==> src/rtl/uart_rx_module.sv <==
// uart_rx_module
//   8N1 UART receiver. rx_pin goes through a two-flop synchronizer. Each bit
//   is sampled at its mid-point, counted from the start-bit falling edge.
//   A good frame updates rx_data and pulses rx_done_sig for one clk.
//   A low stop bit pulses frame_err instead and leaves rx_data alone.
// Ports
//   clk          in   system clock, posedge
//   rst          in   async reset, active-high
//   rx_en_sig    in   receiver enable (low forces IDLE)
//   rx_pin       in   async serial input, idle high
//   rx_data      out  last good byte
//   rx_done_sig  out  1-clk pulse, rx_data updated this cycle
//   frame_err    out  1-clk pulse, stop bit sampled low
module uart_rx_module #(
  parameter logic [15:0] BPS = 16'd434
) (
  input  logic       clk,
  input  logic       rst,
  input  logic       rx_en_sig,
  input  logic       rx_pin,
  output logic [7:0] rx_data,
  output logic       rx_done_sig,
  output logic       frame_err
);

  localparam logic [15:0] HALF = BPS >> 1;

  typedef enum logic [2:0] {IDLE, START, DATA, STOP, BREAK} state_t;

  state_t      state_q, state_d;
  logic [15:0] cnt_q, cnt_d;
  logic [2:0]  idx_q, idx_d;
  logic [7:0]  shift_q, shift_d;
  logic [7:0]  data_q, data_d;
  logic        done_q, done_d;
  logic        err_q, err_d;
  logic        sync1_q, rx_s_q, rx_d_q;
  logic        fe;

  // Sync chain resets to the idle-high level so reset release is not an edge.
  always_ff @(posedge clk or posedge rst) begin
    if (rst) begin
      sync1_q <= 1'b1;
      rx_s_q  <= 1'b1;
      rx_d_q  <= 1'b1;
    end else begin
      sync1_q <= rx_pin;
      rx_s_q  <= sync1_q;
      rx_d_q  <= rx_s_q;
    end
  end

  assign fe = rx_d_q & ~rx_s_q;

  always_ff @(posedge clk or posedge rst) begin
    if (rst) begin
      state_q <= IDLE;
      cnt_q   <= '0;
      idx_q   <= '0;
      shift_q <= '0;
      data_q  <= '0;
      done_q  <= 1'b0;
      err_q   <= 1'b0;
    end else begin
      state_q <= state_d;
      cnt_q   <= cnt_d;
      idx_q   <= idx_d;
      shift_q <= shift_d;
      data_q  <= data_d;
      done_q  <= done_d;
      err_q   <= err_d;
    end
  end

  // cnt is 0 in the first cycle after the edge, so sample 0 lands at
  // cnt==HALF-1. After that each sample lands at cnt==BPS-1, and cnt
  // wraps to 0 at every sample point.
  always_comb begin
    state_d = state_q;
    cnt_d   = cnt_q + 16'd1;
    idx_d   = idx_q;
    shift_d = shift_q;
    data_d  = data_q;
    done_d  = 1'b0;
    err_d   = 1'b0;
    if (!rx_en_sig) begin
      state_d = IDLE;
      cnt_d   = '0;
      idx_d   = '0;
      shift_d = '0;
    end else begin
      case (state_q)
        IDLE: begin
          cnt_d = '0;
          if (fe) state_d = START;
        end
        START: begin
          if (cnt_q == HALF - 16'd1) begin
            cnt_d = '0;
            idx_d = '0;
            // A start bit that is high again at mid-point was a glitch.
            state_d = rx_s_q ? IDLE : DATA;
          end
        end
        DATA: begin
          if (cnt_q == BPS - 16'd1) begin
            cnt_d          = '0;
            shift_d[idx_q] = rx_s_q;
            if (idx_q == 3'd7) state_d = STOP;
            else               idx_d   = idx_q + 3'd1;
          end
        end
        STOP: begin
          if (cnt_q == BPS - 16'd1) begin
            cnt_d = '0;
            if (rx_s_q) begin
              data_d  = shift_q;
              done_d  = 1'b1;
              state_d = IDLE;
            end else begin
              err_d   = 1'b1;
              state_d = BREAK;
            end
          end
        end
        BREAK: begin
          // A line held low must go high before the next edge can arm IDLE.
          cnt_d = '0;
          if (rx_s_q) state_d = IDLE;
        end
        default: begin
          state_d = IDLE;
          cnt_d   = '0;
        end
      endcase
    end
  end

  assign rx_data     = data_q;
  assign rx_done_sig = done_q;
  assign frame_err   = err_q;

endmodule

==> config.mk <==
export PLATFORM = ihp-sg13g2
export DESIGN_NAME = uart_rx_module
export DESIGN_NICKNAME = d
export VERILOG_FILES = /design/src/rtl/uart_rx_module.sv
export SDC_FILE = /design/constraint.sdc
export NUM_CORES = 1
export LEC_CHECK = 0
export ABC_AREA = 0
export BUFFER_PORTS_ARGS = -buffer_cell sg13g2_buf_2
export CORE_AREA = 24 24 148 151
export CTS_CLUSTER_DIAMETER = 50
export CTS_CLUSTER_SIZE = 7
export DETAILED_ROUTE_END_ITERATION = 12
export DIE_AREA = 0 0 172 175
export PLACE_DENSITY = 0.5
export SLEW_MARGIN = 0
export SYNTH_ARGS = -nofsm -noshare
export SYNTH_HDL_FRONTEND = slang
export SYNTH_SLANG_ARGS = --single-unit
==> constraint.sdc <==
create_clock -name clk -period 1.45 [get_ports clk]
set_input_delay 0.3625 -clock clk [delete_from_list [all_inputs] [get_ports clk]]
set_output_delay 0.3625 -clock clk [all_outputs]
set_load 0.1 [all_outputs]
; ---- Word-level counts from Yosys, hierarchy flattened
; Index checks and enable logic that the tools add are counted.
[word_totals]
register_bits = 43
inputBits = 4
out_inout_bits = 10
word_cells = 73
[op_classes]
add_sub_neg = 2
magnitude_cmp = 2
n_eq_ne = 17
n_mux = 33
bitwise = 2
n_reduce_logical = 7
[ops]
columns = operator, count
row1 = 16-bit two-way mux, 3
row2 = 3-bit two-way mux, 12
row3 = 16-bit case mux with 2 select lines, 1
row4 = 8-bit two-way mux, 3
row5 = 3-bit inequality test (second input constant), 7
row6 = 16-bit by 1-bit adder with 16-bit output (second input constant), 1
row7 = 16-bit by 8-bit == test with 1-bit output (second input constant), 1
row8 = 16-bit by 9-bit == test with 1-bit output (second input constant), 1
row9 = 3-bit case mux with 5 select lines, 1
row10 = 1-bit two-way mux, 9
row11 = 8-bit bitwise mux, 1
row12 = 4-bit AND reduction, 2
row13 = 3-bit by 2-bit == test with 1-bit output (second input constant), 2
row14 = 3-bit == test (second input constant), 2
row15 = 3-bit case mux with 2 select lines, 1
row16 = 6-bit AND reduction, 1
row17 = 3-bit by 4-bit less-than comparator with 1-bit output (second input constant), 1
row18 = 2-bit by 1-bit inequality test with 1-bit output (second input constant), 2
row19 = 3-bit by 1-bit adder with 3-bit output (second input constant), 1
row20 = 1-bit demux with 3-bit select, 1
row21 = 3-bit by 1-bit == test with 1-bit output (second input constant), 1
row22 = 3-bit by 1-bit >= comparator with 1-bit output (second input constant), 1
row23 = 3-bit logical NOT, 1
row24 = 3-bit by 1-bit inequality test with 1-bit output (second input constant), 1
row25 = other kinds (6), 6

; ---- Longest topological paths before layout
; Gate-level depths: netlist (run 1).
[logic_depth]
depth_word = 8
depth_mapped = 6
mapped_depth_nobuf = 5

; ---- Worst setup path before layout (run 1)
; OpenSTA, ideal clock, no wires.
[synth_timing]
path_kind = input port to flip-flop
start = input rx_en_sig
end = register data_q[0] (netlist: rx_data[0])
setup_time_ns = 0.126
arrival_ns = 1.098
path_slack_ns = 0.226
path_stages = 5
path_cell_list = inv_1 > nor2_1 > and4_1 > buf_2 > mux2_1
[synth_between]
elab_chain_cells = 1
[synth_rtl]
columns = item, line_no
row1 = start: declaration, 19  ; input logic rx_en_sig,
row2 = 4-bit AND reduction (no source line), -
row3 = end signal: assignment, 69  ; data_q <= data_d;
row4 = end: declaration, 34  ; logic [7:0] data_q, data_d;
; No other way between the ends.
; A chain may end at the register's enable or synchronous reset.

; ---- Worst setup path in the final report (run 1)
[layout_timing]
start = register cnt_q[10]
end = register data_q[7] (netlist: rx_data[7])
[layout_between]
elab_chain_cells = 2
[layout_rtl]
columns = item, line_no
row1 = start: declaration, 31  ; logic [15:0] cnt_q, cnt_d;
row2 = start signal: assignment, 66  ; cnt_q <= cnt_d;
row3 = 16-bit by 9-bit == test with 1-bit output, 114  ; if (cnt_q == BPS - 16'd1) begin
row4 = 4-bit AND reduction (no source line), -
; No other way between the ends.

==> qor.yml, run 1 <==
status: "complete, no violations"
rsz0062_at_grt: "false"
final_nets: 243
dp_hpwl_mm: 4.33
setup_viol: 0
clock_latency_ns: 0.23
vias: 1467
die_h_um: 175
avgSynthCellArea_um2: 18.7
tightest_slew_ns: 0.424
layout_commonest_cell: "dfrbpq_1"
clock_skew_ns: 0.00533
root_buffer: "buf_4"
hp-class: "register to register"
drc_errors: 0
ant_nets: 0
drt_iter0_drc: 53
finalSetupTns_ns: 0
port_buffers: 13
finalWeightedCongestion: 0.448
vias_per_cell: 6.06
hold_viol_final: 0
cellPowerDensity_nw_per_um2: 538
pre_cts_slack_ns: 0.101
relSlewSlack_pct: 83.1
well_tap_count: 0
routed_wl_mm: 5.70
die_w_um: 172
finalInstanceArea_um2: 4150
grt_usage_pct: 2.82
synth-warning-count: 1
row_count: 32
critPathRequiredTime_ns: 1.56
fin_crit_ns: 1.34
drv_slew: 0
syn-num-nets: 206
cap_violations: 0
synth_cell_types: 29
placed_area_um2: 3980
first_global_vias: 1574
antenna_found_initial: 0
fill_cells: 1011
core_um2: 15000
cts_tree: "built"
setup.worst_path.end_class: "register"
crit_chain: "nor3_1, and3_1, buf_2, and4_1, buf_1, mux2_1"
cp-start-kind: "register"
ys_seq_area_share_pct: 55.7
final_cell_mix: "43 x dfrbpq_1, 30 x nor2_1, 17 x buf_2, 16 x mux2_1, 15 x inv_1"
clockBufferDepth: 2
critPathKind: "register to register"
antennaDiodeCount: 0
synthFlopType: "dfrbpq_1"
dieArea_um2: 30100
grt.overflow.total: 0
areaGrowthSynthToFinish_pct: 9.88
h-tree-depth: 3
synthCells: 202
cp.arrival_ns: 1.45
p_total_mw: 2.23
numCtsBuffers: 9
p_leak_nw: 689
cpPeakStageDelay_ns: 0.21
timing.final.ws_setup_ns: 0.108
critPathMaxFanout: 6
ir_drop_v: 0.00712
grt_max_degree: 9
initial_core_util_pct: 25.2
boundaryPins: 14
grt_first_pass_wirelength_mm: 9.52
clk_pin_slew_ns: 0.04
drv_fanout: 0
critPathSlowestCell: "dfrbpq_1"
ctsHoldBuffers: 0
period_share_pct: 92.5
drive_above_1_share_pct: 12.8
final_util_pct: 27.7
routedWlPerCell_um: 23.5
dr.pass1.iters: 4
synth_area_um2: 3780
fmax_mhz: 745
cp_top_family: "simple AND/OR/NAND/NOR gates"
cp_num_buf_inv: 2
cts_sinks: 43
synth_seq_cells: 43
==> kinds of logic after synthesis <==
logic type | Yosys count | share of synthesized area (%)
and+or+nand+nor | 98 | 24.0
AOI/OAI and AO/OA | 15 | 3.98
buffers and inverters | 15 | 2.88
muxes | 16 | 7.68
DFF | 43 | 55.7
xor gates and xnor gates | 15 | 5.76
==> synthesized netlist by cell type (2+ instances only) <==
library cell  number  area share (%)
dfrbpq_1          43              56
nor2_1            30             5.8
mux2_1            16             7.7
nand3_1           12             2.9
nand2_1           11             2.1
inv_1             10             1.4
and2_1             9             2.2
xor2_1             9             3.5
a21oi_1            8             1.9
and3_1             6             2.0
nor4_1             6             1.7
xnor2_1            6             2.3
nand2b_1           5             1.2
nand4_1            5             1.4
nor3_1             5             1.2
o21ai_1            4            0.96
buf_1              3            0.58
a221oi_1           2            0.77
nor4_2             2             1.2
==> power breakdown <==
group,switching (mW),total (mW),internal (mW)
sequential,0.0149,1.63,1.62
combinational,0.0665,0.0973,0.0307
clock,0.263,0.502,0.238
==> layout make-up <==
class	instances	area [um2]	share of cell area (%)
Clock buffer	9	131	3.14
Clock inverter	5	27.2	0.655
Inverter	10	54.4	1.31
Multi-Input combinational cell	144	1570	37.7
Sequential cell	43	2110	50.7
Timing Repair Buffer	31	270	6.51
==> worst paths after layout <==
check | from | to | slack, ns | cells past startpoint
worst max-delay path | cnt_q[10] | rx_data[7] | 0.11 | 6
worst min-delay path | sync1_q | rx_s_q | 0.20 | 0
worst max register to register | cnt_q[10] | rx_data[7] | 0.11 | 6
worst min register to register | sync1_q | rx_s_q | 0.20 | 0
max in group asynchronous | rst | sync1_q | 0.65 | 4
min in group asynchronous | rst | cnt_q[10] | 0.38 | 2
==> routing by layer <==
metal   routed length (um)  vias up  GRT usage [%]
Metal5                   0        -              0
Metal4                  65        0              0
Metal3                2620       12           4.83
Metal2                3010      648           6.58
Metal1                   -      807              -
==> through the flow <==
step | hold WS [ns] | std cells
after detailed placement | 0.184 | 227
after global routing | 0.206 | 242
after floorplan | 0.184 | 202
final | 0.196 | 242
after CTS | 0.196 | 241
after global placement | 0.186 | 227
==> state kept, by name, summed over array words and instances (netlist names), 3 cells and up <==
| register | count |
|---|---|
| rx_data | 8 |
| idx_q | 3 |
| shift_q | 8 |
| cnt_q | 16 |
| state_q | 3 |
==> what timing repair did <==
item	4_1_cts	5_1_grt
setup endpoints to repair	0	8
resized for setup	0	1
hold endpoints to repair	0	0
setup buffers	0	1
Power figures use the tool's default switching activity.
==> run 2: changes to the inputs <==
SETUP_SLACK_MARGIN = 0.4   (was default)
==> qor.yml, run 2 (synthesized netlist as in run 1, its figures left out) <==
critPathKind: "register to register"
p_leak_nw: 653  # -5.3%
whs_path_depth: 0  # unchanged
finalSetupTns_ns: 0  # unchanged
final_nets: 285  # +17%
fmax_mhz: 784  # +5.2%
die_h_um: 175  # unchanged
clock_skew_ns: 0.00884  # +0.00351 ns
timing.rr.end: "shift_q[5]"
tightest_slew_ns: 0.484  # +0.0602 ns
cellPowerDensity_nw_per_um2: 480  # -11%
initial_core_util_pct: 25.2  # unchanged
grt_max_degree: 9  # unchanged
ant_nets: 0  # unchanged
critPathMaxFanout: 6  # unchanged
vias_per_cell: 5.84  # -3.7%
period_share_pct: 87.9  # -4.6 points
drive_above_1_share_pct: 30.1  # +17 points
ir_drop_v: 0.00788  # +11%
cap_violations: 0  # unchanged
row_count: 32  # unchanged
wl_metal2_mm: 3.85  # +28%
drv_slew: 0  # unchanged
dp_hpwl_mm: 4.39  # +1.3%
fin_crit_ns: 1.27  # -0.0668 ns
grt_usage_pct: 3.05  # +0.24 points
areaGrowthSynthToFinish_pct: 26.9
r2r_cells: 7  # +1
fill_cells: 1002  # -0.89%
dr.pass1.iters: 4  # unchanged
stdcell_count: 286  # +18%
die_w_um: 172  # unchanged
dieArea_um2: 30100  # unchanged
finalWeightedCongestion: 0.446  # -0.47%
hold_viol_final: 0  # unchanged
cp-start-kind: "register"
wl_metal3_mm: 2.63  # about the same
grt_first_pass_wirelength_mm: 10.5  # +10%
hold_end: "rx_s_q"
reg2reg_slack_ns: 0.18  # +0.07 ns
status: "complete, no violations"
port_buffers: 13  # unchanged
hp-class: "register to register"
final_cell_mix: "51 x buf_1, 32 x dfrbpq_1, 17 x buf_4, 16 x nor2_1, 16 x mux2_1"
routed.top_layer: "Metal4"
placedCellCount: 224  # -1.3%
core_um2: 15000  # unchanged
boundaryPins: 14  # unchanged
cp.arrival_ns: 1.39  # -0.06 ns
setup_viol: 0  # unchanged
layout_commonest_cell: "buf_1"
drv_fanout: 0  # unchanged
root_buffer: "buf_4"
antenna_found_initial: 0  # unchanged
critPathRequiredTime_ns: 1.56  # about the same
cts_tree: "built"
clockBufferDepth: 2  # unchanged
hold_start: "sync1_q"
antennaDiodeCount: 0  # unchanged
largest_register_ffs: 16  # unchanged
h-tree-depth: 3  # unchanged
routedWlPerCell_um: 23.1  # -1.8%
clock_latency_ns: 0.24  # about the same
numCtsBuffers: 9  # unchanged
drt_iter0_drc: 121  # +130%
routed_wl_mm: 6.61  # +16%
clk_pin_slew_ns: 0.05  # about the same
vias: 1670  # +14%
relSlewSlack_pct: 80.7  # -2.4 points
first_global_vias: 1708  # +8.5%
setup.worst_path.end_class: "register"
rsz0062_at_grt: "true"
crit-reg2reg-launch: "cnt_q[12]"
regMostFlops: "cnt_q"
drc_errors: 0  # unchanged
grt.overflow.total: 0  # unchanged
cts_sinks: 43  # unchanged
dr_wl_metal4_um: 134  # +110%
well_tap_count: 0  # unchanged
[run 2: cell count changes in the layout (fill, tap and decap cells not counted), sizes merged]
| cell | delta |
|---|---|
| buf | +44 |
[run 2: repair_timing]
item	4_1_cts	5_1_grt
hold buffers	0	0
pin swaps	15	18
setup buffers	31	15
endpoints found under the setup margin	39	45
gates resized for setup	36	25
[run 2: how the worst max path moves through the flow]
stage                   start    endpoint  cells after the start
finish              cnt_q[12]  shift_q[5]                      7
global route        cnt_q[12]    idx_q[2]                     11
CTS                  cnt_q[2]    idx_q[1]                     11
detailed placement  cnt_q[10]  shift_q[5]                      6
global placement    cnt_q[10]  shift_q[5]                      6
floorplan           cnt_q[12]  shift_q[0]                      6
[run 2: per-layer routing]
| metal | vias to the layer above | global-route usage, % |
|---|---|---|
| Metal1 | 896 | - |
| Metal2 | 744 | 7.91 |
| Metal3 | 30 | 4.60 |
| Metal4 | 0 | 0.0292 |
| Metal5 | - | 0 |
[run 2: power breakdown]
part	internal, mW	switching [mW]
clock network	0.254	0.276
registers	1.62	0.0186
logic	0.0461	0.0848
total	1.92	0.379
[run 2: metrics by stage]
stage | setup slack (ns) | util, % | instance area, um2 | power [mW] | hold slack, ns
after floorplan | 0.295 | - | 3830 | 1.73 | 0.184
after global placement | 0.142 | 26.5 | 3980 | 1.76 | 0.185
after detailed placement | 0.119 | 26.5 | 3980 | 1.76 | 0.187
after CTS | 0.244 | 30.5 | 4570 | 2.31 | 0.200
after global routing | 0.0865 | 32.0 | 4800 | 2.40 | 0.204
final | 0.175 | 32.0 | 4800 | 2.30 | 0.198
[run 2: worst max-delay path, cell delays in order (launching register included)]
cell	delay (ns)
dfrbpq_2	0.20
nor4_2	0.15
buf_1	0.10
and3_2	0.17
buf_8	0.10
and3_2	0.15
nand4_1	0.12
mux2_1	0.16
[run 2: final cells by class]
type / instances / area (um2) / share of cell area, %
Clock buffer: 11 / 145 / 3.02
Clock inverter: 5 / 27.2 / 0.567
Timing Repair Buffer: 73 / 689 / 14.4
Multi-Input combinational cell: 144 / 1750 / 36.5
Sequential cell: 43 / 2130 / 44.3
Inverter: 10 / 58.1 / 1.21
==> run 3: changes to the inputs <==
CORE_AREA = 24 24 117 120   (was 24 24 148 151)
DIE_AREA = 0 0 141 144   (was 0 0 172 175)
PLACE_DENSITY = 0.73   (was 0.5)
==> qor.yml, run 3 (synthesized netlist as in run 1, its figures left out) <==
hold_start: "sync1_q"
cp.arrival_ns: 1.31  # -0.08 ns
grt_max_degree: 9  # unchanged
clockBufferDepth: 2  # unchanged
hold_viol_final: 0  # unchanged
largest_register_ffs: 16  # unchanged
cp-start-kind: "register"
clock_latency_ns: 0.23  # about the same
well_tap_count: 0  # unchanged
ant_nets: 0  # unchanged
cap_violations: 0  # unchanged
dp_hpwl_mm: 3.90  # -11%
cellPowerDensity_nw_per_um2: 475  # -0.89%
crit-reg2reg-launch: "cnt_q[4]"
h-tree-depth: 3  # unchanged
finalInstanceArea_um2: 4810  # +0.23%
clk_pin_slew_ns: 0.05  # about the same
placed_area_um2: 3960  # -0.41%
hold_end: "rx_s_q"
p_total_mw: 2.29  # -0.67%
layout_commonest_cell: "buf_1"
critPathRequiredTime_ns: 1.56  # about the same
tightest_slew_ns: 0.465  # -0.0185 ns
routedWlPerCell_um: 24.0  # +4.0%
drt_iter0_drc: 143  # +18%
final_nets: 281  # -1.4%
antennaDiodeCount: 0  # unchanged
p_leak_nw: 251  # -62%
initial_core_util_pct: 45.0  # +20 points
core_um2: 8400  # -44%
routed.top_layer: "Metal4"
dieArea_um2: 20300  # -33%
reg2reg_slack_ns: 0.25  # +0.08 ns
drive_above_1_share_pct: 32.6  # +2.6 points
cts_sinks: 43  # unchanged
final_cell_mix: "40 x buf_1, 32 x dfrbpq_1, 20 x nor2_1, 19 x buf_4, 16 x mux2_1"
wl_metal3_mm: 2.47  # -6.1%
dr.pass1.iters: 4  # unchanged
routed_wl_mm: 6.78  # +2.6%
root_buffer: "buf_4"
hp-class: "register to register"
pre_cts_slack_ns: 0.159  # +0.0395 ns
fmax_mhz: 835  # +6.4%
numCtsBuffers: 9  # unchanged
vias_per_cell: 6.10  # +4.5%
wl_metal2_mm: 3.96  # +2.8%
antenna_found_initial: 0  # unchanged
hold_slack_ns: 0.196  # -0.00199 ns
drc_errors: 0  # unchanged
setup_viol: 0  # unchanged
fin_crit_ns: 1.20  # -0.0769 ns
boundaryPins: 14  # unchanged
regMostFlops: "cnt_q"
drv_fanout: 0  # unchanged
timing.rr.end: "rx_data[6]"
clock_skew_ns: 0.00684  # -0.00200 ns
row_count: 24  # -25%
timing.final.ws_setup_ns: 0.252  # +0.0769 ns
critPathKind: "register to register"
drv_slew: 0  # unchanged
critPathMaxFanout: 8  # +2
areaGrowthSynthToFinish_pct: 27.2
cts_tree: "built"
relSlewSlack_pct: 81.4  # +0.74 points
dr_wl_metal4_um: 353  # +160%
ctsHoldBuffers: 0  # unchanged
setup.worst_path.end_class: "register"
die_h_um: 144  # -18%
status: "complete, no violations"
grt.overflow.total: 0  # unchanged
r2r_cells: 6  # -1
grt_usage_pct: 4.61  # +1.6 points
grt_first_pass_wirelength_mm: 10.5  # +0.48%
port_buffers: 13  # unchanged
period_share_pct: 82.6  # -5.3 points
die_w_um: 141  # -18%
first_global_vias: 1721  # +0.76%
whs_path_depth: 0  # unchanged
rsz0062_at_grt: "true"
finalWeightedCongestion: 0.497  # +11%
fill_cells: 455  # -55%
ir_drop_v: 0.00378  # -52%
vias: 1721  # +3.1%
finalSetupTns_ns: 0  # unchanged
[run 3: cell types whose count changed in the layout (fill, tap and decap cells not counted), moves of 2 or more]
cell     change
buf_1       -11
buf_2        +4
buf_4        +2
nand2_1      -3
nand2_2      +3
nor2_1       +4
nor2_2       -4
[run 3: per-layer routing]
layer / GRT usage (%) / vias to the layer above
Metal2: 12.3 / 767
Metal3: 6.67 / 68
Metal5: 0 / -
Metal4: 0 / 0
Metal1: - / 886
[run 3: cell type report]
cell class / instances / area (um2) / share of cell area (%)
clock buffers: 11 / 145 / 3.02
flip-flops and latches: 43 / 2130 / 44.2
repair buffers: 69 / 699 / 14.5
clock inverters: 5 / 27.2 / 0.566
inverters: 10 / 58.1 / 1.21
multi-input cells: 144 / 1750 / 36.5
[run 3: stage by stage]
step | std cells | util [%]
finish | 282 | 57.2
detailed placement | 221 | 47.1
global placement | 221 | 47.1
global route | 282 | 57.2
floorplan | 202 | -
CTS | 274 | 54.6
[run 3: worst max-delay path, stage by stage (launching register included)]
cell      delay, ns
dfrbpq_2       0.22
nand3b_1       0.14
buf_1          0.11
nor4_2         0.16
and4_1         0.20
buf_8          0.10
mux2_1         0.15
[run 3: how the worst max path moves through the flow]
stage                          from          to  slack, ns
after floorplan           cnt_q[12]  shift_q[0]       0.30
after global placement    cnt_q[10]  shift_q[6]       0.16
after detailed placement  cnt_q[10]  shift_q[6]       0.16
after CTS                 cnt_q[14]  shift_q[4]       0.29
after global routing       cnt_q[2]  shift_q[1]       0.17
final                      cnt_q[4]  rx_data[6]       0.25
[run 3: power by group]
| part | switching, mW | internal (mW) |
|---|---|---|
| registers | 0.0154 | 1.62 |
| clock network | 0.266 | 0.254 |
| logic | 0.0855 | 0.0425 |
| total | 0.367 | 1.92 |
[run 3: timing repair]
action                     in CTS  in global routing
setup buffers                  37                  8
setup endpoints to repair      39                 47
pin swaps                      18                 27
resized for setup              32                 32
